<file path="src/rtl/hovalaag_sequencer.sv">
// Serialises one instruction-step command onto the HovalaagWrapper addr/io_in bus
// and collects status, PC and OUT into a single response word.
module hovalaag_sequencer #(
    parameter int unsigned SKIP_OUT_READ = 1,
    parameter int unsigned COUNT_WIDTH   = 16
) (
    input  logic                   clk,
    input  logic                   reset,
    input  logic                   cmd_valid,
    output logic                   cmd_ready,
    input  logic [31:0]            cmd_instr,
    input  logic                   cmd_ld_in1,
    input  logic                   cmd_ld_in2,
    input  logic [11:0]            cmd_in1,
    input  logic [11:0]            cmd_in2,
    output logic [9:0]             hv_addr,
    output logic [5:0]             hv_wdata,
    input  logic [7:0]             hv_rdata,
    output logic                   rsp_valid,
    input  logic                   rsp_ready,
    output logic [3:0]             rsp_status,
    output logic [7:0]             rsp_pc,
    output logic [11:0]            rsp_out,
    output logic [COUNT_WIDTH-1:0] exec_count
);
    localparam int unsigned AW = 10;
    localparam int unsigned DW = 6;
    localparam int unsigned IW = 32;
    localparam int unsigned VW = 12;

    typedef enum logic [3:0] {
        IDLE, LD1L, LD1H, LD2L, LD2H, I0, I1, I2, I3, I4, EXEC, RDPC, RDOL, RDOH, RESP
    } state_t;

    state_t          state, next_state;
    state_t          bus_st;
    logic [IW-1:0]   instr_q;
    logic [VW-1:0]   in1_q;
    logic [VW-1:0]   in2_q;
    logic            ld_in2_q;
    logic [AW-1:0]   addr_c;
    logic [DW-1:0]   wdata_c;
    logic            accept;

    assign accept = cmd_valid && cmd_ready;

    // Next state plus the bus word the current state drives on the next cycle
    always_comb begin
        next_state = state;
        addr_c     = '0;
        wdata_c    = '0;
        case (state)
            IDLE: begin
                if (accept) begin
                    if (cmd_ld_in1)      next_state = LD1L;
                    else if (cmd_ld_in2) next_state = LD2L;
                    else                 next_state = I0;
                end
            end
            LD1L: begin next_state = LD1H; addr_c = AW'(1) << 6; wdata_c = in1_q[5:0];  end
            LD1H: begin
                next_state = ld_in2_q ? LD2L : I0;
                addr_c     = AW'(1) << 7;
                wdata_c    = in1_q[11:6];
            end
            LD2L: begin next_state = LD2H; addr_c = AW'(1) << 8; wdata_c = in2_q[5:0];  end
            LD2H: begin next_state = I0;   addr_c = AW'(1) << 9; wdata_c = in2_q[11:6]; end
            I0:   begin next_state = I1;   addr_c = AW'(1) << 0; wdata_c = instr_q[5:0];   end
            I1:   begin next_state = I2;   addr_c = AW'(1) << 1; wdata_c = instr_q[11:6];  end
            I2:   begin next_state = I3;   addr_c = AW'(1) << 2; wdata_c = instr_q[17:12]; end
            I3:   begin next_state = I4;   addr_c = AW'(1) << 3; wdata_c = instr_q[23:18]; end
            I4:   begin next_state = EXEC; addr_c = AW'(1) << 4; wdata_c = instr_q[29:24]; end
            EXEC: begin
                next_state = RDPC;
                addr_c     = AW'(1) << 5;
                wdata_c    = {4'b0000, instr_q[31:30]};
            end
            RDPC: begin
                // The EXEC cycle is on the bus now, so hv_rdata carries the status
                if ((SKIP_OUT_READ != 0) && (hv_rdata[3:2] == 2'b00)) next_state = RESP;
                else                                                  next_state = RDOL;
                addr_c = AW'(1) << 6;
            end
            RDOL: begin next_state = RDOH; addr_c = AW'(1) << 7; end
            RDOH: begin next_state = RESP; addr_c = AW'(1) << 8; end
            RESP: begin
                if (rsp_valid && rsp_ready) next_state = IDLE;
            end
            default: next_state = IDLE;
        endcase
    end

    // State, bus and response registers; bus_st names the cycle currently on the bus
    always_ff @(posedge clk) begin
        if (reset) begin
            state      <= IDLE;
            bus_st     <= IDLE;
            cmd_ready  <= 1'b0;
            hv_addr    <= '0;
            hv_wdata   <= '0;
            rsp_valid  <= 1'b0;
            rsp_status <= '0;
            rsp_pc     <= '0;
            rsp_out    <= '0;
            exec_count <= '0;
            instr_q    <= '0;
            in1_q      <= '0;
            in2_q      <= '0;
            ld_in2_q   <= 1'b0;
        end else begin
            state     <= next_state;
            bus_st    <= state;
            cmd_ready <= (next_state == IDLE);
            hv_addr   <= addr_c;
            hv_wdata  <= wdata_c;
            rsp_valid <= (state == RESP) && !(rsp_valid && rsp_ready);

            if (accept) begin
                instr_q  <= cmd_instr;
                in1_q    <= cmd_in1;
                in2_q    <= cmd_in2;
                ld_in2_q <= cmd_ld_in2;
                rsp_out  <= '0;
            end

            if (state == EXEC) exec_count <= exec_count + COUNT_WIDTH'(1);

            case (bus_st)
                EXEC:    rsp_status    <= hv_rdata[3:0];
                RDPC:    rsp_pc        <= hv_rdata;
                RDOL:    rsp_out[7:0]  <= hv_rdata;
                RDOH:    rsp_out[11:8] <= hv_rdata[3:0];
                default: ;
            endcase
        end
    end
endmodule

</file>
<file path="config.mk">
export PLATFORM = asap7
export DESIGN_NAME = hovalaag_sequencer
export DESIGN_NICKNAME = d
export VERILOG_FILES = /design/src/rtl/hovalaag_sequencer.sv
export SDC_FILE = /design/constraint.sdc
export NUM_CORES = 1
export LEC_CHECK = 0
export BUFFER_PORTS_ARGS = -buffer_cell BUFx3_ASAP7_75t_R
export CAP_MARGIN = 20
export CORE_MARGIN = 1
export CORE_UTILIZATION = 56
export CORNER = TC
export DETAILED_ROUTE_END_ITERATION = 16
export PLACE_DENSITY = 0.86
export SYNTH_ARGS = -nofsm -noshare
export SYNTH_HDL_FRONTEND = slang
export SYNTH_SLANG_ARGS = --single-unit
</file>
<file path="constraint.sdc">
# times in ps, capacitances in fF
create_clock -name clk -period 320 [get_ports clk]
set_input_delay 64 -clock clk [delete_from_list [all_inputs] [get_ports clk]]
set_output_delay 64 -clock clk [all_outputs]
set_load 2 [all_outputs]
</file>
== After elaboration in Yosys (flattened, before gate mapping) ==
Index checks and enable logic that the tools add are counted.

* Memory bits (read-only): 0
* RAM bits: 0
* Word-level logic and storage cells: 58
* Latch bits: 0
* Memories kept: 0
* Output and inout port bits: 58
* Bits in registers: 123
* Bits of input ports: 70

* Div/mod/pow operators: 0
* Order comparisons: 0
* Shift operators: 0
* Multiply operators: 0
* Equality and inequality tests: 18
* Reductions and logical operators: 12
* $add $sub $neg: 1
* Bitwise logic cells: 0
* Multiplexer cells: 12

{| class="wikitable"
|+ Operators by type and width
! operator !! count
|-
| 10-bit one-hot mux with 10 select lines || 1
|-
| 4-bit one-hot mux with 15 select lines || 1
|-
| 6-bit one-hot mux with 10 select lines || 1
|-
| 4-bit == test (second input constant) || 11
|-
| 16-bit by 1-bit adder with 16-bit output (second input constant) || 1
|-
| 4-bit by 3-bit == test with 1-bit output (second input constant) || 4
|-
| 12-bit 2-to-1 mux || 1
|-
| 4-bit 2-to-1 mux || 3
|-
| 3-bit 2-to-1 mux || 3
|-
| 4-bit by 2-bit == test with 1-bit output (second input constant) || 2
|-
| 4-bit logical NOT || 2
|-
| 8-bit 2-to-1 mux || 1
|-
| 2-bit OR reduction || 3
|-
| 4-bit by 1-bit == test with 1-bit output (second input constant) || 1
|-
| 2-bit nonzero test || 2
|-
| 1-bit logical AND || 3
|-
| 2-bit logical NOT || 1
|-
| 2-bit 2-to-1 mux || 1
|-
| 1-bit logical NOT || 1
|}

== Longest topological paths before layout ==
Gate-level depths: netlist of run 1.

* Depth after elaboration: 5
* Depth in mapped cells: 7
* Depth with buffers taken out: 5

== Worst setup path before layout of run 1 ==
OpenSTA, ideal clock, no wires.

* Path kind: reg-to-reg
* From: register state[0]
* To: register exec_count[11]
* Arrival time: 250.7 ps
* Clock period less this slack: 265.6 ps
* Stages on the path, launching flop included: 7
* Setup time: 14.8 ps
* Slack: 54.4 ps
* Data required time: 305.2 ps
* Buffers on the path: 1
* Cells stage by stage: DFFHQNx1 -> INVx2 -> OR5x1 -> BUFx6f -> OR4x1 -> XNOR2x1 -> AND2x4

* Cells in the longest elaborated chain, start to end: 1

{| class="wikitable"
|+ RTL lines
! element !! line !! text
|-
| start: declaration || 35 || <nowiki>state_t state, next_state;</nowiki>
|-
| start signal: assignment || 111 || <nowiki>state <= next_state;</nowiki>
|-
| 4-bit == test || 126 || <nowiki>if (state == EXEC) exec_count <= exec_count + COUNT_WIDTH'(1);</nowiki>
|-
| end signal: assignment || 126 ||
|-
| end: declaration || 24 || <nowiki>output logic [COUNT_WIDTH-1:0] exec_count</nowiki>
|}

No other way between the ends.
A chain may end at the register's enable or synchronous reset.

== Final worst setup path of run 1 ==
* From: register state[1]
* To: register cmd_ready

* Cells in the longest elaborated chain, start to end: 3
* Elaborated cells on any way between the ends: 19
* Those cells by class: 14 x eq/ne; 3 x mux; 2 x reduce/logical

{| class="wikitable"
|+ RTL lines
! element !! line !! text
|-
| 4-bit == test, or another cell as far along || 52 || <nowiki>case (state)</nowiki>
|-
| 4-bit one-hot mux with 15 select lines (*) || 52 ||
|-
| 4-bit logical NOT (*) || 113 || <nowiki>cmd_ready <= (next_state == IDLE);</nowiki>
|-
| end signal: assignment || 113 ||
|-
| end: declaration || 10 || <nowiki>output logic cmd_ready,</nowiki>
|}

Every way passes the cells marked *; elsewhere a longest branch is shown, timed or not.

==> impl_metrics.prom, run 1 <==
# TYPE chip_impl_metric gauge
chip_impl_info{name="status",value="finished, final reports clean"} 1
chip_impl_metric{name="flow.area_growth_from_synthesis",unit="%"} 22.6
chip_impl_metric{name="cp_num_buf_inv",unit=""} 1
chip_impl_metric{name="synth.distinct_cells",unit=""} 30
chip_impl_metric{name="net_switching_share_of_the_total_power",unit="%"} 26.9
chip_impl_metric{name="cts_hold_repair.buffers",unit=""} 0
chip_impl_info{name="dominantRegCellSynth",value="DFFHQNx1_ASAP7_75t_R"} 1
chip_impl_info{name="crit_path_cell_trace",value="INVx1, NAND2x1, OR4x1, AND4x1, AND5x1"} 1
chip_impl_metric{name="worst_slew_margin_rel",unit="%"} 53.3
chip_impl_metric{name="filler_cell_count",unit=""} 701
chip_impl_metric{name="final_critical_path_setup_slack",unit="ps"} 22.9
chip_impl_metric{name="clock_tree.htree_level_count",unit=""} 4
chip_impl_metric{name="worst-r2r-cell-count",unit=""} 5
chip_impl_metric{name="initialDrtViolationCount",unit=""} 177
chip_impl_metric{name="timing.hold.worst_path_depth",unit=""} 3
chip_impl_metric{name="first_global_vias",unit=""} 5620
chip_impl_metric{name="clk_latency",unit="ps"} 83
chip_impl_metric{name="compound_gate_portion_of_the_synthesized_area",unit="%"} 19.1
chip_impl_metric{name="core.rowCount",unit=""} 43
chip_impl_metric{name="timing.setup.tns",unit="ps"} 0
chip_impl_metric{name="cts_buffer_depth",unit=""} 2
chip_impl_info{name="main_combinational_cell_family_by_area_after_synthesis",value="simple AND/OR/NAND/NOR gates"} 1
chip_impl_metric{name="syn-cell-area",unit="sq um"} 80.0
chip_impl_metric{name="drc",unit=""} 0
chip_impl_metric{name="fin_crit_sh",unit="%"} 92.8
chip_impl_metric{name="netSwitchingPower",unit="mW"} 0.396
chip_impl_info{name="cts_tree",value="done"} 1
chip_impl_metric{name="slew_viol_final",unit=""} 0
chip_impl_metric{name="seqCellArea",unit="sq um"} 35.9
chip_impl_metric{name="setup_slack_placement",unit="ps"} 24.2
chip_impl_metric{name="cp_data_required_time",unit="ps"} 391
chip_impl_metric{name="post_cts_resized",unit=""} 0
chip_impl_metric{name="peakVddDrop",unit="uV"} 7740
chip_impl_metric{name="fp.dieArea",unit="sq um"} 195
chip_impl_metric{name="n_antenna_cell",unit=""} 0
chip_impl_metric{name="arrival",unit="ps"} 368
chip_impl_metric{name="vias",unit=""} 5798
chip_impl_metric{name="synthAdderAreaFrac",unit="%"} 0
chip_impl_metric{name="cellPowerDensity",unit="nW/um^2"} 15000
chip_impl_metric{name="design.core.area",unit="sq um"} 138
chip_impl_metric{name="crit_path_max_fanout",unit=""} 15
chip_impl_metric{name="ys_async_sr_fraction",unit="%"} 0
chip_impl_metric{name="final.min_clock_period",unit="ps"} 297
chip_impl_info{name="kind_of_start_point_of_the_critical_path",value="flop"} 1
chip_impl_metric{name="design.final.nets",unit=""} 795
chip_impl_metric{name="power.share.combinational",unit="%"} 22.7
chip_impl_metric{name="report.final.setup_viol",unit=""} 0
chip_impl_metric{name="post_drt_via_cell_ratio",unit=""} 7.04
chip_impl_metric{name="synth-warning-count",unit=""} 1
chip_impl_metric{name="syn_avg_cell_area",unit="sq um"} 0.132
chip_impl_metric{name="placedInstanceArea",unit="sq um"} 92.2
chip_impl_info{name="kind_of_end_point_of_the_critical_path",value="flop"} 1
chip_impl_metric{name="die_x",unit="um"} 13.9
chip_impl_metric{name="cts_post_setup_buffers_inserted",unit=""} 0
chip_impl_metric{name="clock-sinks",unit=""} 123
chip_impl_metric{name="syn-instance-count",unit=""} 607
chip_impl_metric{name="syn_nets",unit=""} 677
chip_impl_metric{name="share_clk_of_total_power",unit="%"} 36.8
chip_impl_info{name="root_buffer",value="BUFx4_ASAP7_75t_R"} 1
chip_impl_metric{name="postRouteWirelength",unit="mm"} 1.65
chip_impl_metric{name="gr-total-overflow",unit=""} 0
chip_impl_info{name="synth_commonest_cells",value="123 x DFFHQNx1_ASAP7_75t_R, 101 x NAND2x1_ASAP7_75t_R, 74 x OA211x2_ASAP7_75t_R"} 1
chip_impl_metric{name="floorplan.initialDensity",unit="%"} 58.0
chip_impl_metric{name="cts-buffers-inserted",unit=""} 17
chip_impl_info{name="cp_top_family",value="simple AND/OR/NAND/NOR gates"} 1
chip_impl_metric{name="internal-power",unit="mW"} 1.08
chip_impl_metric{name="final_layout_size_suffix_gt1_share",unit="%"} 41.2
chip_impl_metric{name="dp_hpwl",unit="mm"} 1.24
chip_impl_metric{name="avgRoutedWirePerCell",unit="um"} 2.01
chip_impl_info{name="synth.top_cells.by_area",value="DFFHQNx1_ASAP7_75t_R 45%, NAND2x1_ASAP7_75t_R 11%, OA211x2_ASAP7_75t_R 11%"} 1
chip_impl_metric{name="finClkSkew",unit="ps"} 7.38
chip_impl_metric{name="pleak",unit="nW"} 100
chip_impl_metric{name="finalHoldViolations",unit=""} 0
chip_impl_metric{name="synth.yosys.seq_area_share",unit="%"} 44.9
chip_impl_info{name="yosysMostFrequentCell",value="DFFHQNx1_ASAP7_75t_R"} 1
chip_impl_metric{name="synth_simple_gate_area_share",unit="%"} 25.9
chip_impl_metric{name="grt_pass1_wl",unit="mm"} 2.64
chip_impl_info{name="unrepaired_setup_endpoints_after_global_routing",value="false"} 1
chip_impl_metric{name="pwr-share-seq",unit="%"} 40.5
chip_impl_metric{name="tightestPinTransition",unit="ps"} 149
chip_impl_metric{name="cpPeakStageDelay",unit="ps"} 78
chip_impl_info{name="yosysTopAreaCell",value="DFFHQNx1_ASAP7_75t_R"} 1
chip_impl_metric{name="pre_repair_dr_iteration_count",unit=""} 4
chip_impl_metric{name="yosys.area_share.xor_xnor",unit="%"} 1.91
chip_impl_metric{name="clkTransAtPathRegs",unit="ps"} 14
chip_impl_info{name="slowest_stage",value="DFFHQNx1_ASAP7_75t_R"} 1
chip_impl_metric{name="maxClockFrequency",unit="MHz"} 3370
chip_impl_metric{name="area_of_all_placed_cells_without_fillers",unit="sq um"} 98.0
chip_impl_metric{name="ys_ff_latch",unit=""} 123
chip_impl_metric{name="gp_congestion",unit=""} 0.596
chip_impl_metric{name="maximum_capacitance_violations",unit=""} 0
chip_impl_metric{name="number_of_port_buffers",unit=""} 127
chip_impl_metric{name="io_pins",unit=""} 128
chip_impl_metric{name="synth.top_cell.area_share",unit="%"} 44.9
chip_impl_metric{name="remaining_number_of_nets_flagged_by_the_antenna_check_after_routing",unit=""} 0
chip_impl_metric{name="pin_count_of_the_biggest_net_entering_global_routing",unit=""} 86
chip_impl_metric{name="worstSetupPathDepth",unit=""} 5
chip_impl_metric{name="grt_use_total",unit="%"} 10.5
chip_impl_info{name="worst_hold_path_type",value="input port to flop"} 1
chip_impl_metric{name="multiInputGateArea",unit="sq um"} 37.4
chip_impl_metric{name="die_height",unit="um"} 13.9
chip_impl_info{name="critical_path_class",value="flop to flop"} 1
[routing by layer]
layer | vias up | routed length (um) | GRT usage (%)
M1 | 2302 | - | -
M2 | 3041 | 583 | 21.5
M3 | 364 | 842 | 21.8
M4 | 91 | 135 | 3.82
M5 | 0 | 92 | 4.11
M6 | 0 | 0 | 0
M7 | - | 0 | 0
[power by group through the flow]
stage	logic [mW]	clock network (mW)	registers [mW]
2_1_floorplan	0.268	0	0.599
5_1_grt	0.346	0.562	0.598
4_1_cts	0.331	0.547	0.597
3_3_place_gp	0.325	0	0.610
3_5_place_dp	0.329	0	0.610
6_report	0.335	0.542	0.596
[state kept, by name, indices dropped and copies added, names as in the netlist]
signal / cells
instr_q: 32
exec_count: 16
in1_q: 12
in2_q: 12
rsp_out: 12
hv_addr: 10
rsp_pc: 8
hv_wdata: 6
bus_st: 4
rsp_status: 4
state: 4
cmd_ready: 1
ld_in2_q: 1
rsp_valid: 1
[logic make-up after synthesis]
kind of cell | after synthesis
flip-flops | 123
AND/OR/NAND/NOR | 228
AO/OA/AOI/OAI | 129
XOR/XNOR | 9
buffers and inverters | 118
[through the flow]
stage / hold WS [ps] / util [%] / power (mW) / std cells
floorplan: 63.5 / - / 0.867 / 607
CTS: 4.70 / 71.1 / 1.47 / 824
detailed placement: 65.0 / 66.8 / 0.939 / 792
global route: 3.86 / 71.1 / 1.51 / 824
finish: 7.84 / 71.1 / 1.47 / 824
global placement: 64.8 / 66.8 / 0.935 / 792
[final cells by class]
type	count	area share [%]
clock inverter	1	0.0744
tap	86	2.56
inverter	73	3.29
multi-input combinational	366	38.2
sequential	123	36.6
timing repair buffer	144	13.4
clock buffer	31	5.89
[final timing paths]
kind	startpoint	to	slack, ps
worst max-delay path	state[1]	cmd_ready	23
worst min-delay path	hv_rdata[7]	rsp_out[7]	8
worst max register to register	state[1]	cmd_ready	23
worst min register to register	rsp_out[4]	rsp_out[4]	66
[cells in the final DEF, fill, tap and decap left out, types with 16 or more instances in the layout]
cell type             instances
BUFx10_ASAP7_75t_R           20
DFFHQNx1_ASAP7_75t_R        123
OR4x1_ASAP7_75t_R            19
BUFx3_ASAP7_75t_R           140
AOI21x1_ASAP7_75t_R          16
OR3x1_ASAP7_75t_R            37
OA211x2_ASAP7_75t_R          74
INVx1_ASAP7_75t_R            71
NAND2x1_ASAP7_75t_R         101
[tightest hold or removal path, stage by stage]
cell and delay, ps:
BUFx3_ASAP7_75t_R 15, NAND2x1_ASAP7_75t_R 12, AOI21x1_ASAP7_75t_R 10
(Power assumes the default switching activity.)
==> inputs of run 2 (changes only) <==
- RECOVER_POWER: not set -> 25
==> run 2 against run 1 <==
  * Global-route usage unchanged
  * Non-clock buffer count did not move
  * Via count up 0.28%
==> impl_metrics.prom, run 2 (synthesized netlist as in run 1, its figures left out) <==
# TYPE chip_impl_metric gauge
chip_impl_metric{name="number_of_port_buffers",unit=""} 127
chip_impl_metric{name="avgRoutedWirePerCell",unit="um"} 2.01
chip_impl_metric{name="initialDrtViolationCount",unit=""} 175
chip_impl_metric{name="vias",unit=""} 5814
chip_impl_metric{name="largest_register_ff_count",unit=""} 32
chip_impl_metric{name="clock_tree.htree_level_count",unit=""} 4
chip_impl_metric{name="post_cts_resized",unit=""} 0
chip_impl_info{name="worst_hold_path_type",value="input port to flop"} 1
chip_impl_metric{name="postRouteWirelength",unit="mm"} 1.66
chip_impl_metric{name="core.rowCount",unit=""} 43
chip_impl_metric{name="cellPowerDensity",unit="nW/um^2"} 15000
chip_impl_metric{name="clk_latency",unit="ps"} 83
chip_impl_metric{name="cpPeakStageDelay",unit="ps"} 76
chip_impl_metric{name="filler_cell_count",unit=""} 710
chip_impl_metric{name="finClkSkew",unit="ps"} 6.51
chip_impl_metric{name="gp_congestion",unit=""} 0.596
chip_impl_metric{name="numPlacedInstances",unit=""} 792
chip_impl_metric{name="m3RoutedLength",unit="um"} 844
chip_impl_metric{name="m2Wirelength",unit="um"} 574
chip_impl_metric{name="post_drt_via_cell_ratio",unit=""} 7.06
chip_impl_info{name="largest_register_by_flop_count",value="instr_q"} 1
chip_impl_metric{name="tightestPinTransition",unit="ps"} 142
chip_impl_info{name="unrepaired_setup_endpoints_after_global_routing",value="false"} 1
chip_impl_metric{name="gr-total-overflow",unit=""} 0
chip_impl_metric{name="final_critical_path_setup_slack",unit="ps"} 13.0
chip_impl_metric{name="grt_pass1_wl",unit="mm"} 2.64
chip_impl_metric{name="cts_buffer_depth",unit=""} 2
chip_impl_info{name="cp_top_family",value="simple AND/OR/NAND/NOR gates"} 1
chip_impl_info{name="top_signal_layer_used",value="M5"} 1
chip_impl_metric{name="flow.area_growth_from_synthesis",unit="%"} 22.2
chip_impl_metric{name="drc",unit=""} 0
chip_impl_metric{name="timing.setup.tns",unit="ps"} 0
chip_impl_metric{name="cts-buffers-inserted",unit=""} 17
chip_impl_info{name="crit_path_cell_trace",value="BUFx2, NAND2x1, OR3x1, OA22x2, OA211x2, AOI21x1"} 1
chip_impl_metric{name="cts_post_setup_buffers_inserted",unit=""} 0
chip_impl_metric{name="timing.hold.ws",unit="ps"} 8.60
chip_impl_metric{name="design.core.area",unit="sq um"} 138
chip_impl_metric{name="grt_use_total",unit="%"} 10.5
chip_impl_info{name="kind_of_end_point_of_the_critical_path",value="flop"} 1
chip_impl_metric{name="design.final.nets",unit=""} 795
chip_impl_metric{name="final_layout_size_suffix_gt1_share",unit="%"} 41.2
chip_impl_info{name="top_library_cells_by_usage_in_the_layout_fill_and_taps_aside",value="130 x BUFx3_ASAP7_75t_R, 123 x DFFHQNx1_ASAP7_75t_R, 101 x NAND2x1_ASAP7_75t_R"} 1
chip_impl_metric{name="clkTransAtPathRegs",unit="ps"} 14
chip_impl_info{name="kind_of_start_point_of_the_critical_path",value="flop"} 1
chip_impl_metric{name="fp.dieArea",unit="sq um"} 195
chip_impl_metric{name="cp_data_required_time",unit="ps"} 386
chip_impl_metric{name="io_pins",unit=""} 128
chip_impl_info{name="registers_with_the_highest_flip_flop_counts",value="instr_q: 32 flops, exec_count: 16 flops"} 1
chip_impl_metric{name="arrival",unit="ps"} 373
chip_impl_metric{name="crit_path_max_fanout",unit=""} 11
chip_impl_metric{name="die_x",unit="um"} 13.9
chip_impl_metric{name="final.min_clock_period",unit="ps"} 307
chip_impl_metric{name="die_height",unit="um"} 13.9
chip_impl_metric{name="seqCellArea",unit="sq um"} 35.9
chip_impl_metric{name="pre_repair_dr_iteration_count",unit=""} 5
chip_impl_metric{name="peakVddDrop",unit="uV"} 7750
chip_impl_metric{name="m4WireLength",unit="um"} 148
chip_impl_info{name="status",value="finished, final reports clean"} 1
chip_impl_metric{name="first_global_vias",unit=""} 5620
chip_impl_metric{name="pleak",unit="nW"} 99.2
chip_impl_metric{name="pin_count_of_the_biggest_net_entering_global_routing",unit=""} 86
chip_impl_metric{name="finish.cell_count_without_fillers",unit=""} 824
chip_impl_metric{name="worst_slew_margin_rel",unit="%"} 55.7
chip_impl_metric{name="area_of_all_placed_cells_without_fillers",unit="sq um"} 97.7
chip_impl_metric{name="remaining_number_of_nets_flagged_by_the_antenna_check_after_routing",unit=""} 0
chip_impl_metric{name="n_antenna_cell",unit=""} 0
chip_impl_metric{name="clock-sinks",unit=""} 123
chip_impl_metric{name="multiInputGateArea",unit="sq um"} 37.4
chip_impl_metric{name="maximum_capacitance_violations",unit=""} 0
chip_impl_metric{name="dp_hpwl",unit="mm"} 1.24
chip_impl_metric{name="placedInstanceArea",unit="sq um"} 92.2
chip_impl_metric{name="setup_slack_placement",unit="ps"} 24.2
chip_impl_metric{name="cts_hold_repair.buffers",unit=""} 0
chip_impl_info{name="critical_path_class",value="flop to flop"} 1
chip_impl_metric{name="maxClockFrequency",unit="MHz"} 3260
chip_impl_info{name="root_buffer",value="BUFx4_ASAP7_75t_R"} 1
chip_impl_info{name="cts_tree",value="done"} 1
chip_impl_metric{name="report.final.setup_viol",unit=""} 0
chip_impl_metric{name="slew_viol_final",unit=""} 0
chip_impl_info{name="layout.cells.most_common",value="BUFx3_ASAP7_75t_R"} 1
chip_impl_metric{name="fin_crit_sh",unit="%"} 95.9
chip_impl_metric{name="cp_num_buf_inv",unit=""} 1
chip_impl_metric{name="finalHoldViolations",unit=""} 0
chip_impl_info{name="slowest_stage",value="DFFHQNx1_ASAP7_75t_R"} 1
chip_impl_metric{name="floorplan.initialDensity",unit="%"} 58.0
[run 2: cell types whose count changed in the layout (fill, tap and decap cells not counted)]
cell / previous run / this run
BUFx2_ASAP7_75t_R: 5 / 17
BUFx6f_ASAP7_75t_R: 3 / 1
BUFx3_ASAP7_75t_R: 140 / 130
[run 2: worst register-to-register path, stage by stage, from the launching register on]
cell	delay, ps
DFFHQNx1_ASAP7_75t_R	76
BUFx2_ASAP7_75t_R	47
NAND2x1_ASAP7_75t_R	37
OR3x1_ASAP7_75t_R	50
OA22x2_ASAP7_75t_R	33
OA211x2_ASAP7_75t_R	36
AOI21x1_ASAP7_75t_R	13
[run 2: where the power goes]
part	switching [mW]	leakage (nW)	internal (mW)
sequential	0.0422	27.2	0.553
combinational	0.176	63.6	0.154
clock	0.177	8.52	0.365
total	0.395	99.2	1.07
[run 2: metrics by stage]
stage          power, mW  utilization (%)
3_5_place_dp       0.939             66.8
4_1_cts             1.47             71.1
5_1_grt             1.50             70.8
3_3_place_gp       0.935             66.8
6_report            1.47             70.8
2_1_floorplan      0.867                -
[run 2: layout make-up]
class                           count  share of cell area (%)
Multi-Input combinational cell    366                    38.3
Sequential cell                   123                    36.7
Timing Repair Buffer              144                    13.1
Clock buffer                       31                    5.91
Inverter                           73                    3.30
Tap cell                           86                    2.57
Clock inverter                      1                  0.0746
[run 2: layer usage]
layer	up-vias	GRT usage (%)
M7	-	0
M1	2302	-
M5	0	4.11
M4	91	3.82
M6	0	0
M3	371	21.8
M2	3050	21.5
[run 2: path summary, 6_finish.rpt]
path                     from           to  slack [ps]  cells past startpoint
setup / recovery     state[1]  hv_wdata[4]          13                      6
hold / removal    hv_rdata[7]   rsp_out[7]           9                      3
setup reg to reg     state[1]  hv_wdata[4]          13                      6
hold reg to reg    rsp_out[4]   rsp_out[4]          66                      2
==> inputs of run 3 (changes only) <==
- ABC_AREA: not set -> 1
==> run 3 against run 2 <==
  * First-iteration DRC count is 29% lower
  * Sequential power about the same
  * Synthesized cell count rose by 12%
  * Core utilization is 2.3 points lower
  * Critical path depth rose by 3
  * Synthesized area is 6.3% higher
  * Final cell count rose by 9.6%
  * Design area is 4.5% higher
  * Clock skew is 0.63 ps higher
  * Critical endpoint is now exec_count[12]
  * Largest power group unchanged
==> impl_metrics.prom, run 3 <==
# TYPE chip_impl_metric gauge
chip_impl_metric{name="peakVddDrop",unit="uV"} 4580
chip_impl_metric{name="drc",unit=""} 0
chip_impl_info{name="crit-reg2reg-launch",value="state[2]"} 1
chip_impl_info{name="crit_path_cell_trace",value="INVx1, NOR2x2, NAND2x2, NOR2x2, NAND2x2, NOR2x2, NAND2x2, OAI21x1, NOR2x2"} 1
chip_impl_info{name="yosysTopAreaCell",value="DFFHQNx1_ASAP7_75t_R"} 1
chip_impl_metric{name="remaining_number_of_nets_flagged_by_the_antenna_check_after_routing",unit=""} 0
chip_impl_metric{name="pre_repair_dr_iteration_count",unit=""} 4
chip_impl_metric{name="cts_buffer_depth",unit=""} 2
chip_impl_metric{name="design.final.nets",unit=""} 871
chip_impl_metric{name="finClkSkew",unit="ps"} 7.14
chip_impl_metric{name="n_antenna_cell",unit=""} 0
chip_impl_info{name="critical_path_class",value="flop to flop"} 1
chip_impl_metric{name="finish.utilization",unit="%"} 68.6
chip_impl_metric{name="gp_congestion",unit=""} 0.581
chip_impl_metric{name="flow.area_growth_from_synthesis",unit="%"} 20.2
chip_impl_metric{name="design.core.area",unit="sq um"} 149
chip_impl_info{name="synth_commonest_cells",value="124 x INVx1_ASAP7_75t_R, 123 x DFFHQNx1_ASAP7_75t_R, 88 x OA21x2_ASAP7_75t_R"} 1
chip_impl_metric{name="post_drt_via_cell_ratio",unit=""} 6.66
chip_impl_metric{name="seqCellArea",unit="sq um"} 35.9
chip_impl_metric{name="report.final.setup_viol",unit=""} 0
chip_impl_metric{name="postRouteWirelength",unit="mm"} 1.72
chip_impl_info{name="registers_with_the_highest_flip_flop_counts",value="instr_q: 32 flops, exec_count: 16 flops"} 1
chip_impl_info{name="unrepaired_setup_endpoints_after_global_routing",value="false"} 1
chip_impl_metric{name="timing.hold.ws",unit="ps"} 5.89
chip_impl_metric{name="cpPeakStageDelay",unit="ps"} 78
chip_impl_info{name="worstHoldStart",value="hv_rdata[1]"} 1
chip_impl_metric{name="largest_register_ff_count",unit=""} 32
chip_impl_metric{name="die_height",unit="um"} 14.3
chip_impl_metric{name="io_pins",unit=""} 128
chip_impl_metric{name="clk_latency",unit="ps"} 85
chip_impl_info{name="status",value="finished, final reports clean"} 1
chip_impl_metric{name="filler_cell_count",unit=""} 732
chip_impl_metric{name="synth.distinct_cells",unit=""} 32
chip_impl_metric{name="floorplan.initialDensity",unit="%"} 57.0
chip_impl_info{name="cts_tree",value="done"} 1
chip_impl_metric{name="grt_pass1_wl",unit="mm"} 2.77
chip_impl_info{name="synth.top_cells.by_area",value="DFFHQNx1_ASAP7_75t_R 42%, OA21x2_ASAP7_75t_R 11%, NAND2x1_ASAP7_75t_R 7.4%"} 1
chip_impl_metric{name="worst-r2r-cell-count",unit=""} 9
chip_impl_metric{name="worstSetupPathDepth",unit=""} 9
chip_impl_metric{name="fin_crit_sh",unit="%"} 92.5
chip_impl_metric{name="synth.yosys.seq_area_share",unit="%"} 42.2
chip_impl_metric{name="m4WireLength",unit="um"} 174
chip_impl_metric{name="synth-warning-count",unit=""} 1
chip_impl_metric{name="synth.top_cell.area_share",unit="%"} 42.2
chip_impl_metric{name="timing.hold.worst_path_depth",unit=""} 3
chip_impl_metric{name="syn-instance-count",unit=""} 680
chip_impl_metric{name="m2Wirelength",unit="um"} 621
chip_impl_metric{name="cellPowerDensity",unit="nW/um^2"} 14400
chip_impl_metric{name="maxClockFrequency",unit="MHz"} 3380
chip_impl_metric{name="first_global_vias",unit=""} 5839
chip_impl_metric{name="syn_avg_cell_area",unit="sq um"} 0.125
chip_impl_metric{name="pleak",unit="nW"} 102
chip_impl_metric{name="cts_post_setup_buffers_inserted",unit=""} 0
chip_impl_info{name="crit_top_cell",value="NOR2x2_ASAP7_75t_R"} 1
chip_impl_metric{name="vias",unit=""} 6010
chip_impl_info{name="top_library_cells_by_usage_in_the_layout_fill_and_taps_aside",value="133 x BUFx3_ASAP7_75t_R, 124 x INVx1_ASAP7_75t_R, 123 x DFFHQNx1_ASAP7_75t_R"} 1
chip_impl_metric{name="tightestPinTransition",unit="ps"} 154
chip_impl_info{name="kind_of_end_point_of_the_critical_path",value="flop"} 1
chip_impl_metric{name="numPlacedInstances",unit=""} 872
chip_impl_metric{name="initialDrtViolationCount",unit=""} 125
chip_impl_metric{name="gr-total-overflow",unit=""} 0
chip_impl_metric{name="slew_viol_final",unit=""} 0
chip_impl_metric{name="cp_data_required_time",unit="ps"} 390
chip_impl_metric{name="finalHoldViolations",unit=""} 0
chip_impl_metric{name="number_of_port_buffers",unit=""} 127
chip_impl_metric{name="multiInputGateArea",unit="sq um"} 40.6
chip_impl_metric{name="dp_hpwl",unit="mm"} 1.34
chip_impl_metric{name="clock-sinks",unit=""} 123
chip_impl_metric{name="m3RoutedLength",unit="um"} 845
chip_impl_info{name="kind_of_start_point_of_the_critical_path",value="flop"} 1
chip_impl_info{name="critPathLaunch",value="state[2]"} 1
chip_impl_metric{name="clkTransAtPathRegs",unit="ps"} 14
chip_impl_info{name="yosysMostFrequentCell",value="INVx1_ASAP7_75t_R"} 1
chip_impl_metric{name="avgRoutedWirePerCell",unit="um"} 1.91
chip_impl_metric{name="syn_nets",unit=""} 750
chip_impl_info{name="root_buffer",value="BUFx4_ASAP7_75t_R"} 1
chip_impl_info{name="cp_top_family",value="simple AND/OR/NAND/NOR gates"} 1
chip_impl_metric{name="worst_slew_margin_rel",unit="%"} 51.7
chip_impl_metric{name="pin_count_of_the_biggest_net_entering_global_routing",unit=""} 74
chip_impl_metric{name="cts-buffers-inserted",unit=""} 17
chip_impl_metric{name="core.rowCount",unit=""} 45
chip_impl_info{name="worst_hold_path_type",value="input port to flop"} 1
chip_impl_metric{name="post-layout-total-power",unit="mW"} 1.47
chip_impl_metric{name="post_cts_resized",unit=""} 0
chip_impl_metric{name="timing.setup.tns",unit="ps"} 0
chip_impl_metric{name="final_layout_size_suffix_gt1_share",unit="%"} 41.2
chip_impl_metric{name="cp_num_buf_inv",unit=""} 1
chip_impl_metric{name="crit_path_max_fanout",unit=""} 6
chip_impl_metric{name="die_x",unit="um"} 14.3
chip_impl_metric{name="clock_tree.htree_level_count",unit=""} 4
chip_impl_metric{name="final.min_clock_period",unit="ps"} 296
chip_impl_info{name="dominantRegCellSynth",value="DFFHQNx1_ASAP7_75t_R"} 1
chip_impl_metric{name="cts_hold_repair.buffers",unit=""} 0
chip_impl_info{name="slowest_stage",value="DFFHQNx1_ASAP7_75t_R"} 1
chip_impl_info{name="largest_register_by_flop_count",value="instr_q"} 1
chip_impl_metric{name="maximum_capacitance_violations",unit=""} 0
chip_impl_metric{name="syn-cell-area",unit="sq um"} 85.0
chip_impl_metric{name="finish.cell_count_without_fillers",unit=""} 903
chip_impl_metric{name="ys_ff_latch",unit=""} 123
chip_impl_metric{name="arrival",unit="ps"} 366
chip_impl_info{name="layout.cells.most_common",value="BUFx3_ASAP7_75t_R"} 1
chip_impl_metric{name="grt_use_total",unit="%"} 10.5
chip_impl_metric{name="ys_async_sr_fraction",unit="%"} 0
chip_impl_metric{name="fp.dieArea",unit="sq um"} 205
-- run 3: worst paths after layout --
kind	slack [ps]	end
hold reg to reg	60	exec_count[13]
setup reg to reg	24	exec_count[12]
setup / recovery	24	exec_count[12]
hold / removal	6	rsp_out[9]
-- run 3: cell type report --
type / count / area share, %
clock buffer: 28 / 4.85
clock inverter: 3 / 0.214
inverter: 130 / 5.71
multi-input combinational: 394 / 39.8
sequential: 123 / 35.1
tap: 90 / 2.57
timing repair buffer: 135 / 11.7
-- run 3: logic make-up (layout without fill, tap and decap cells) --
group	Yosys count	in the layout	synth area share [%]
AOI/OAI and AO/OA	168	168	22.3
buffers and inverters	163	296	9.94
DFF	123	123	42.2
and+or+nand+nor	226	226	25.5
-- run 3: per-layer routing --
layer,GRT usage (%),share of wire (%),vias to the layer above
M1,-,-,2411
M2,22.1,36,3152
M3,21.3,49,355
M4,3.96,10,90
M5,3.89,4.8,2
M6,0,0,0
M7,0,0,-
-- run 3: worst min-delay path, delay by kind of cell --
kind / cells / cell delay (ps)
AND/OR/NAND/NOR: 1 / 12
buffers and inverters: 1 / 15
AO/OA/AOI/OAI: 1 / 11
-- run 3: report_power, final --
| group | switching, mW | internal (mW) |
|---|---|---|
| combinational | 0.230 | 0.153 |
| sequential | 0.0362 | 0.557 |
| clock | 0.180 | 0.310 |
-- run 3: stage by stage --
stage	instance area [sq um]	worst slack, ps
after floorplan	85.0	42.7
after global placement	97.0	35.8
after detailed placement	97.0	31.9
after CTS	102	30.9
after global routing	102	12.8
final	102	23.9
